<file path="src/rtl/fetch_pkg.sv">
// fetch_pkg: shared state encoding and widths for the instruction fetch unit
package fetch_pkg;
  localparam int WORD_W = 64;
  localparam int ADDR_W = 64;
  localparam int ENTRY_W = ADDR_W + WORD_W;
  typedef enum logic [1:0] {IDLE = 2'd0, FETCH = 2'd1, DONE = 2'd2} state_t;
endpackage

</file>
<file path="src/rtl/inst_fifo.sv">
// inst_fifo: flushable instruction buffer holding {pc, data} entries
module inst_fifo import fetch_pkg::*; #(
  parameter int DEPTH = 4
) (
  input  logic                     clk,
  input  logic                     rst,
  input  logic                     flush,
  input  logic                     push,
  input  logic [ENTRY_W-1:0]       din,
  input  logic                     pop,
  output logic [ENTRY_W-1:0]       dout,
  output logic [$clog2(DEPTH):0]   count
);
  localparam int PW = $clog2(DEPTH);
  localparam int CW = PW + 1;
  logic [ENTRY_W-1:0] mem [DEPTH];
  logic [PW-1:0] wr_ptr, rd_ptr;
  always_ff @(posedge clk) if (push) mem[wr_ptr] <= din;
  always_ff @(posedge clk) begin
    if (rst || flush) begin
      wr_ptr <= '0;
      rd_ptr <= '0;
      count  <= '0;
    end else begin
      wr_ptr <= wr_ptr + PW'(push);
      rd_ptr <= rd_ptr + PW'(pop);
      count  <= count + CW'(push) - CW'(pop);
    end
  end
  // Empty head reads as zero so the consumer never sees stale entries
  assign dout = (count != '0) ? mem[rd_ptr] : '0;
endmodule

</file>
<file path="src/rtl/instruction_fetch.sv">
// instruction_fetch: sequential word fetcher with redirect and a small instruction buffer
module instruction_fetch import fetch_pkg::*; #(
  parameter int MEM_DEPTH  = 1025,
  parameter int FIFO_DEPTH = 4
) (
  input  logic              clk,
  input  logic              rst,
  input  logic              start,
  input  logic [ADDR_W-1:0] start_pc,
  input  logic              redirect,
  input  logic [ADDR_W-1:0] redirect_pc,
  output logic              mem_enable,
  output logic              mem_read,
  output logic [ADDR_W-1:0] mem_address,
  output logic [WORD_W-1:0] mem_data_in,
  input  logic [WORD_W-1:0] mem_data_out,
  output logic              inst_valid,
  input  logic              inst_ready,
  output logic [WORD_W-1:0] inst_data,
  output logic [ADDR_W-1:0] inst_pc,
  output logic              busy,
  output logic              done
);
  localparam int CW = $clog2(FIFO_DEPTH) + 1;
  localparam logic [ADDR_W-1:0] LAST = ADDR_W'(MEM_DEPTH - 1);
  state_t state, state_n;
  logic [ADDR_W-1:0] pc, pc_n, inflight_pc, tgt;
  logic inflight, issue, redir, go, push, pop;
  logic [CW-1:0] count;
  assign redir = redirect && state != IDLE;
  assign go    = start && state == IDLE;
  // Reserve a slot for the in-flight word so a push can never overflow
  assign issue = state == FETCH && !redir && ((count + CW'(inflight)) < CW'(FIFO_DEPTH));
  assign tgt   = redir ? redirect_pc : start_pc;
  assign push  = inflight && !redir;
  assign pop   = inst_valid && inst_ready && !redir;
  always_comb begin
    pc_n    = (redir || go) ? tgt : issue ? pc + 1'b1 : pc;
    state_n = (redir || go) ? ((tgt > LAST) ? DONE : FETCH)
            : (issue && pc == LAST) ? DONE : state;
  end
  always_ff @(posedge clk) begin
    if (rst) begin
      state       <= IDLE;
      pc          <= '0;
      inflight    <= 1'b0;
      inflight_pc <= '0;
    end else begin
      state       <= state_n;
      pc          <= pc_n;
      inflight    <= issue;
      inflight_pc <= pc;
    end
  end
  inst_fifo #(.DEPTH(FIFO_DEPTH)) u_fifo (
    .clk   (clk),
    .rst   (rst),
    .flush (redir),
    .push  (push),
    .din   ({inflight_pc, mem_data_out}),
    .pop   (pop),
    .dout  ({inst_pc, inst_data}),
    .count (count)
  );
  assign inst_valid  = count != '0;
  assign mem_enable  = issue;
  assign mem_read    = 1'b1;
  assign mem_address = pc;
  assign mem_data_in = '0;
  assign busy        = state != IDLE;
  assign done        = state == DONE;
endmodule

</file>
<file path="config.mk">
export PLATFORM = asap7
export DESIGN_NAME = instruction_fetch
export DESIGN_NICKNAME = d
export VERILOG_FILES = /design/src/rtl/fetch_pkg.sv /design/src/rtl/inst_fifo.sv /design/src/rtl/instruction_fetch.sv
export SDC_FILE = /design/constraint.sdc
export NUM_CORES = 1
export LEC_CHECK = 0
export ABC_AREA = 1
export BUFFER_PORTS_ARGS = -buffer_cell BUFx2_ASAP7_75t_R
export CAP_MARGIN = 20
export CORE_MARGIN = 0.75
export CORE_UTILIZATION = 40
export CORNER = TC
export CTS_CLUSTER_SIZE = 25
export DETAILED_ROUTE_END_ITERATION = 7
export GPL_TIMING_DRIVEN = 0
export SYNTH_ARGS = -nofsm -noshare
export SYNTH_HDL_FRONTEND = slang
export SYNTH_SLANG_ARGS = --single-unit
export TNS_END_PERCENT = 30
</file>
<file path="constraint.sdc">
# times in ps, capacitances in fF
create_clock -name clk -period 970 [get_ports clk]
set_input_delay 145.5 -clock clk [delete_from_list [all_inputs] [get_ports clk]]
set_output_delay 145.5 -clock clk [all_outputs]
set_load 2 [all_outputs]
</file>
== After elaboration in Yosys (flattened, before gate mapping) ==
Memory sizes are Yosys's and may differ from the RTL's. A register that Yosys moved wholly into a read port is not among the register bits.
Cells that the tools add are included.

* Bits in registers: 138
* Memory bits (writable): 512
* Memories: 1

{| class="wikitable"
|+ Memory list
! memory !! words !! bits a word !! read ports !! clocked after Yosys merged registers in !! wr ports !! RTL line !! text
|-
| u_fifo.mem || 4 || 128 || 1 || 1 || 1 || inst_fifo.sv:16 || <nowiki>logic [ENTRY_W-1:0] mem [DEPTH];</nowiki>
|}

* $add $sub $neg: 6
* Magnitude comparators: 2
* Equality and inequality tests: 3
* Muxes and demuxes: 10
* Reductions and logical operators: 16

{| class="wikitable"
|+ Operator list
! operator !! number
|-
| $mux W64 || 3
|-
| $mux W128 || 1
|-
| $add A64 B1 Y64 const B || 1
|-
| $eq A64 B11 Y1 const B || 1
|-
| $gt A64 B11 Y1 const B || 1
|-
| $logic_and A1 B1 Y1 || 8
|-
| $mux W2 || 4
|-
| $add A3 B1 Y3 || 2
|-
| $reduce_bool A2 Y1 || 3
|-
| $add A2 B1 Y2 || 2
|-
| $lt A3 B3 Y1 const B || 1
|-
| $reduce_bool A3 Y1 || 1
|-
| $sub A3 B1 Y3 || 1
|-
| $eq A2 B1 Y1 const B || 1
|-
| $eq A2 B2 Y1 const B || 1
|-
| $logic_not A2 Y1 || 1
|-
| $logic_or A1 B1 Y1 || 2
|-
| $mux W1 || 2
|-
| $logic_not A1 Y1 || 1
|}

== Logic depth before layout (Yosys ltp) ==
Gate-level depths: netlist of the first run.

* Depth in word-level cells: 8
* Depth in mapped cells: 14

== Hierarchy ==
A second synthesis of the first run with hierarchy kept.

* Cell total of the unflattened synthesis: 4650
* Area, all modules: 557.043 sq um

{| class="wikitable"
|+ Modules (own cells, without submodules)
! module !! instances !! cells each !! area each (sq um)
|-
| inst_fifo || 1 || 3391 || 415.676
|-
| instruction_fetch || 1 || 1259 || 141.368
|}

== Worst setup path after synthesis of the first run ==
Ideal clock, no wire load.

* Kind: in2out
* Start point: input redirect
* End point: output mem_enable
* Arrival: 294.1 ps
* Required time: 824.5 ps
* Path slack: 530.4 ps
* Stages: 6
* Cell sequence: BUFx4f > INVx1 > AND3x1 > NAND3x1 > BUFx2 > INVx1

* Longest elaborated chain between the ends: 4

{| class="wikitable"
|+ RTL lines
! item !! RTL line !! text
|-
| from (decl) || instruction_fetch.sv:10 || <nowiki>input logic redirect,</nowiki>
|-
| $logic_and A1 B1 Y1 || instruction_fetch.sv:30 || <nowiki>assign redir = redirect && state != IDLE;</nowiki>
|-
| $logic_not A1 Y1 || instruction_fetch.sv:33 || <nowiki>assign issue = state == FETCH && !redir && ((count + CW'(inflight)) < CW'(FIFO_DEPTH));</nowiki>
|-
| $logic_and A1 B1 Y1 (2 in series) || instruction_fetch.sv:33 ||
|-
| to (decl) || instruction_fetch.sv:12 || <nowiki>output logic mem_enable,</nowiki>
|}

No other way between the ends.

== Final worst setup path of the first run ==
* Start point: register u_fifo.count[1]
* End point: output inst_pc[23]

* Longest elaborated chain between the ends: 2

{| class="wikitable"
|+ RTL lines
! item !! RTL line !! text
|-
| from (decl) || inst_fifo.sv:12 || <nowiki>output logic [$clog2(DEPTH):0] count</nowiki>
|-
| from (signal assigned) || inst_fifo.sv:27 || <nowiki>count <= count + CW'(push) - CW'(pop);</nowiki>
|-
| $reduce_bool A3 Y1 || inst_fifo.sv:31 || <nowiki>assign dout = (count != '0) ? mem[rd_ptr] : '0;</nowiki>
|-
| $mux W128 || inst_fifo.sv:31 ||
|-
| to (decl) || instruction_fetch.sv:20 || <nowiki>output logic [ADDR_W-1:0] inst_pc,</nowiki>
|}

No other way between the ends.

==> results.toml, run 1 <==
[critical_path]
crit_path_start_kind = "register"
critPathBufInv = 4
criticalPathCategory = "reg2out"
crit_path_top_delay_cell = "DFFHQNx1"
arrival_ps = 401
setup.worst_path.end_class = "primary output"
cp.required_ps = 825
crit_chain = "AND3x1 -> BUFx2 -> BUFx2 -> BUFx2 -> AOI21x1 -> BUFx2"
cpPeakStageDelay_ps = 72
path_delay_family = "buffers and inverters"
worstPathMaxFanout = 10
crit_path_frequent_cell = "BUFx2"

[cts]
cts_tree = "done"
cts_buffers = 38
root_buffer = "BUFx8"
cts_resized = 0
cts_setup_buffers = 0
path_clk_slew_ps = 16
clock-sinks = 650
cts_buffer_depth = 3
clk_latency_ps = 99
htree_num_levels = 2
ctsHoldBuffers = 0

[timing]
finalCriticalPeriod_ps = 546
tightest_slew_ps = 94.0
finalSetupViolCount = 0
slew_headroom = 0.706
tns_ps = 0
fmax_mhz = 1830
rsz0062_at_grt = "false"
maxSlewViolCount = 0
fin_skew_ps = 10.2
fin_crit_sh = 0.563
hold_viol_final = 0

[synthesis]
yosys_most_used_dff = "DFFHQNx1"
async_flop_share = 0
avgSynthCellArea_um2 = 0.126
syn_area_um2 = 464
ys_top_cells_by_area = "DFFHQNx1, AO21x1, NOR2x1, NAND2x1, OA21x2"
syn_inst = 3686
synth-seq-area-share = 0.409
synth_warnings = 1
ys_types = 35
synth_seq_cells = 650
synth_top_cell_by_area = "DFFHQNx1"
synth_top_area_frac = 0.409

[floorplanning]
die_y_um = 35.5
chipWidth_um = 35.5
num_rows = 125
core_um2 = 1150
ios = 458
dieArea_um2 = 1260
start_util = 0.404

[power]
powerDensity_nw_per_um2 = 4820
total_power_mw = 2.51
switching_share = 0.315
peakVddDrop_uv = 1700
seqPwrFrac = 0.434
pwr-share-clk = 0.254
switchingPower_mw = 0.789
combPwrFrac = 0.312
internal_power_mw = 1.72
cellLeakagePower_nw = 487

[routing]
drt-m2-wl_mm = 5.11
dr.pass1.iters = 4
drc = 0
drt_wl_total_mm = 12.5
wire_per_inst_um = 2.76
dr_wl_m3_mm = 5.92
via_per_inst = 7.46
m4_wirelength_mm = 1.19
num_vias = 33800
drtIter0Drc = 599
ant_nets = 0

[grt]
grt_max_degree = 24
grt_pass1_vias = 30200
grt-ovfl-total = 0
grt_use_total = 0.116
grt_pass1_wl_mm = 18.1

[finish]
fin_nets = 4377
layout_common_cells = "AO21x1, BUFx2, DFFHQNx1, NOR2x1, NAND2x1"
fillCellCount = 6163
syn2layout_area_growth_pct = 12.3
drive_above_1_share = 0.277
final_common_cell = "AO21x1"
diodes = 0

[outcome]
outcome = "complete, no violations"

[worst_hold_path]
hold_path.class = "reg2reg"

[job]
drv_cap = 0

[place]
hpwl_mm = 9.31
place_congestion = 0.574
port-buffer-count = 391
==> registers in the layout, summed over array words and instances, names as in the netlist <==
register / cells
inflight_pc: 64
u_fifo.rd_ptr: 2
inflight: 1
u_fifo.wr_ptr: 2
u_fifo.count: 3
u_fifo.mem: 512
mem_address: 64
state: 2
==> synth_stat cells (2+ instances only) <==
cell / n
AO21x1: 821
DFFHQNx1: 650
NOR2x1: 419
NAND2x1: 416
BUFx2: 332
OA21x2: 287
INVx1: 191
AOI21x1: 160
OAI21x1: 128
NAND3x1: 78
AND3x1: 38
AND2x2: 36
AND4x1: 27
BUFx3: 17
OR4x1: 17
AO22x1: 14
XOR2x2: 11
AO32x1: 8
INVx2: 5
NAND2x2: 4
NOR3x1: 4
OR2x2: 4
AOI22x1: 3
BUFx4f: 3
NOR2x2: 2
OR3x1: 2
==> worst reg2reg max path, stage delays in order, from the launching register on <==
cell and delay (ps):
DFFHQNx1 77, NAND2x2 32, NAND2x2 31, NAND2x1 48, INVx2 30, NAND2x1 30, NOR2x1 25, BUFx2 45
BUFx2 59, NOR2x1 29, AO21x1 19
==> logic make-up after synthesis <==
logic type / count (synthesis) / synth area share
AOI/OAI and AO/OA: 1424 / 0.299
xor gates and xnor gates: 12 / 0.00415
buffers and inverters: 550 / 0.0753
DFF: 650 / 0.409
other: 2 / 0.000189
and+or+nand+nor: 1048 / 0.213
==> cell type report <==
| class | count | area [um^2] | share of cell area |
|---|---|---|---|
| well taps | 313 | 9.13 | 0.0175 |
| tie cells | 65 | 2.84 | 0.00546 |
| repair buffers | 391 | 28.5 | 0.0547 |
| clock inverters | 6 | 0.758 | 0.00146 |
| plain buffers | 353 | 26.2 | 0.0503 |
| flip-flops and latches | 650 | 190 | 0.364 |
| inverters | 197 | 8.72 | 0.0167 |
| clock buffers | 63 | 16.0 | 0.0308 |
| multi-input cells | 2484 | 239 | 0.459 |
==> power by group through the flow <==
stage          clock, mW  combinational, mW  sequential (mW)
2_1_floorplan          0              0.627             1.11
3_3_place_gp           0              0.783             1.12
3_5_place_dp           0              0.784             1.12
4_1_cts            0.639              0.787             1.09
5_1_grt            0.662              0.822             1.10
6_report           0.636              0.783             1.09
==> metrics by stage <==
step | instance area [um^2] | setup WS [ps] | std cells | utilization | hold slack [ps]
3_3_place_gp | 504 | 439 | 4453 | 0.439 | 62.7
3_5_place_dp | 504 | 438 | 4453 | 0.439 | 62.9
2_1_floorplan | 466 | 530 | 3749 | - | 58.7
6_report | 521 | 424 | 4522 | 0.454 | 61.7
4_1_cts | 521 | 419 | 4522 | 0.454 | 60.7
5_1_grt | 521 | 405 | 4522 | 0.454 | 63.5
==> per-layer routing <==
| metal | vias to the layer above | track usage | part of all wire |
|---|---|---|---|
| M7 | - | 0 | 0 |
| M1 | 13100 | - | - |
| M6 | 0 | 0 | 0 |
| M5 | 2 | 0.0178 | 0.022 |
| M2 | 18600 | 0.275 | 0.41 |
| M4 | 263 | 0.0345 | 0.095 |
| M3 | 1814 | 0.234 | 0.47 |
==> worst paths after layout <==
check	from	to	slack (ps)	cells after the start
setup / recovery	u_fifo.count[1]$_SDFF_PP0_	inst_pc[23]	424	6
hold / removal	mem_address[62]$_SDFFE_PP0P_	inflight_pc[62]$_SDFF_PP0_	62	1
setup reg to reg	state[1]$_SDFFE_PP0P_	u_fifo.mem[2][33]$_DFFE_PP_	525	10
hold reg to reg	mem_address[62]$_SDFFE_PP0P_	inflight_pc[62]$_SDFF_PP0_	62	1
(Power assumes the default switching activity.)
==> run 2: changes to the inputs <==
--- a/config.mk
+++ b/config.mk
@@ -5,7 +5,7 @@
 export SDC_FILE = /design/constraint.sdc
 export NUM_CORES = 1
 export LEC_CHECK = 0
-export ABC_AREA = 1
+export ABC_AREA = 0
 export BUFFER_PORTS_ARGS = -buffer_cell BUFx2_ASAP7_75t_R
 export CAP_MARGIN = 20
 export CORE_MARGIN = 0.75
==> constraint.sdc (replaced) <==
# times in ps, capacitances in fF
create_clock -name clk -period 527 [get_ports clk]
set_input_delay 79.05 -clock clk [delete_from_list [all_inputs] [get_ports clk]]
set_output_delay 79.05 -clock clk [all_outputs]
set_load 2 [all_outputs]
==> run 2 against run 1 <==
Effect of this change: worst hold slack got worse by 54 ps; synthesized cell count fell by 0.24%; critical path depth rose by 1; cell count fell by 0.35%; utilization fell by 0.39 points.
==> results.toml, run 2 <==
[floorplanning]
chipWidth_um = 35.3
num_rows = 125
ios = 458
start_util = 0.401
dieArea_um2 = 1250
core_um2 = 1140
die_y_um = 35.3

[finish]
syn2layout_area_growth_pct = 12.1
fillCellCount = 6056
drive_above_1_share = 0.410
top_register = "u_fifo.mem"
final_area_um2 = 513
fin_nets = 4367
post-route-util = 0.450
diodes = 0
layout_common_cells = "BUFx2, DFFHQNx1, NAND2x1, AO21x1, INVx1"
final_common_cell = "BUFx2"
stdcell_count = 4506
largest_reg_flops = 512

[timing]
fin_skew_ps = 11.6
rsz0062_at_grt = "false"
slew_headroom = 0.712
finalCriticalPeriod_ps = 508
tightest_slew_ps = 92.3
maxSlewViolCount = 0
tns_ps = 0
hold_viol_final = 0
fmax_mhz = 1970
fin_crit_sh = 0.963
finalSetupViolCount = 0
fin_ws_ps = 19.4

[cts]
root_buffer = "BUFx8"
clk_latency_ps = 97
cts_tree = "done"
clock-sinks = 650
cts_buffers = 37
ctsHoldBuffers = 0
path_clk_slew_ps = 17
cts_setup_buffers = 0
cts_resized = 0
cts_buffer_depth = 3
htree_num_levels = 2

[power]
cellLeakagePower_nw = 543
powerDensity_nw_per_um2 = 5800
peakVddDrop_uv = 2910

[grt]
grt_max_degree = 24
grt_pass1_vias = 30300
grt_pass1_wl_mm = 18.2
grt-ovfl-total = 0
grt_use_total = 0.119

[synthesis]
synthMostInstantiatedCell = "DFFHQNx1"
ys_top_cells_by_area = "DFFHQNx1, NAND2x1, AO21x1, OA211x2, OA21x2"
async_flop_share = 0
synth_top_area_frac = 0.414
synth_common_cells = "DFFHQNx1, NAND2x1, AO21x1"
syn_area_um2 = 458
yosys_most_used_dff = "DFFHQNx1"
avgSynthCellArea_um2 = 0.124
synth_seq_cells = 650
synth-seq-area-share = 0.414
syn_inst = 3677
synth_warnings = 1
ys_types = 37
synth_top_cell_by_area = "DFFHQNx1"

[critical_path]
cp.required_ps = 448
criticalPathCategory = "reg2out"
arrival_ps = 429
crit_path_start_kind = "register"
rrSetupSlack_ps = 90
setup.worst_path.end_class = "primary output"
rr_worst_depth = 8
worstPathMaxFanout = 10

[routing]
drt-m2-wl_mm = 5.03
drt_wl_total_mm = 12.7
m4_wirelength_mm = 1.27
drc = 0
ant_nets = 0
wire_per_inst_um = 2.82
num_vias = 33900
drtIter0Drc = 745
top_layer = "M6"
dr_wl_m3_mm = 6.06
dr.pass1.iters = 4
via_per_inst = 7.53

[place]
dpl_cell_area_um2 = 498
hpwl_mm = 9.61
dp_slack_ps = 101
place_inst = 4444
place_congestion = 0.607
port-buffer-count = 391

[worst_hold_path]
hold_path.class = "in2reg"
whs_path_depth = 2

[job]
drv_cap = 0

[outcome]
outcome = "complete, no violations"
-- run 2: changes by cell type after synthesis, moves of 33 or more --
| cell | before | now |
|---|---|---|
| INVx1 | 191 | 339 |
| NOR2x1 | 419 | 207 |
| OR3x1 | 2 | 51 |
| AO21x1 | 821 | 377 |
| NAND3x1 | 78 | 0 |
| OAI21x1 | 128 | 19 |
| OA211x2 | 0 | 274 |
| OR4x1 | 17 | 55 |
| AND2x2 | 36 | 294 |
| AND3x1 | 38 | 71 |
-- run 2: per-layer routing --
metal  vias to the layer above  GRT usage
M2                       18500      0.279
M1                       13100          -
M3                        1971      0.242
M7                           -          0
M5                           8     0.0212
M4                         300     0.0376
M6                           0          0
-- run 2: final timing paths --
path,start,endpoint
setup / recovery,u_fifo.rd_ptr[0]$_SDFF_PP0_,inst_pc[34]
hold reg to reg,u_fifo.mem[2][108]$_DFFE_PP_,u_fifo.mem[2][108]$_DFFE_PP_
hold / removal,mem_data_out[56],u_fifo.mem[0][56]$_DFFE_PP_
setup reg to reg,mem_address[0]$_SDFFE_PP0P_,mem_address[50]$_SDFFE_PP0P_
-- run 2: final cells by class --
cell class                      count  area (um^2)  share of cell area
Tie cell                           65         2.84             0.00554
Inverter                          339         14.8              0.0289
Tap cell                          313         9.13              0.0178
Clock buffer                       55         14.1              0.0275
Buffer                            350         25.7              0.0501
Sequential cell                   650          190               0.370
Clock inverter                      7        0.802             0.00156
Multi-Input combinational cell   2336          227               0.443
Timing Repair Buffer              391         28.5              0.0556
-- run 2: where the power goes --
part	internal (mW)	switching (mW)	total, mW	leakage (nW)
logic	0.160	0.155	0.316	378
clock network	0.563	0.519	1.08	22.4
registers	1.52	0.0554	1.58	142
total	2.25	0.730	2.98	543
-- run 2: critical path, cell delays in order (launching register included) --
cell	delay, ps
DFFHQNx1	54
BUFx2	43
BUFx2	60
BUFx2	55
NAND2x1	12
OA211x2	36
OA21x2	32
BUFx2	27
-- run 2: logic make-up (layout without fill, tap and decap cells) --
family,Yosys count,in the layout,synth area share
xor gates and xnor gates,29,29,0.0102
AOI/OAI and AO/OA,1142,1142,0.259
other,2,65,0.000191
DFF,650,650,0.414
and+or+nand+nor,1165,1165,0.228
buffers and inverters,689,1142,0.0886
-- run 2: metrics by stage --
stage	power, mW	hold WS, ps
final	2.98	7.71
after global routing	3.04	1.09
after CTS	2.98	0.385
after detailed placement	1.94	54.9
after global placement	1.94	54.4
after floorplan	1.84	53.5
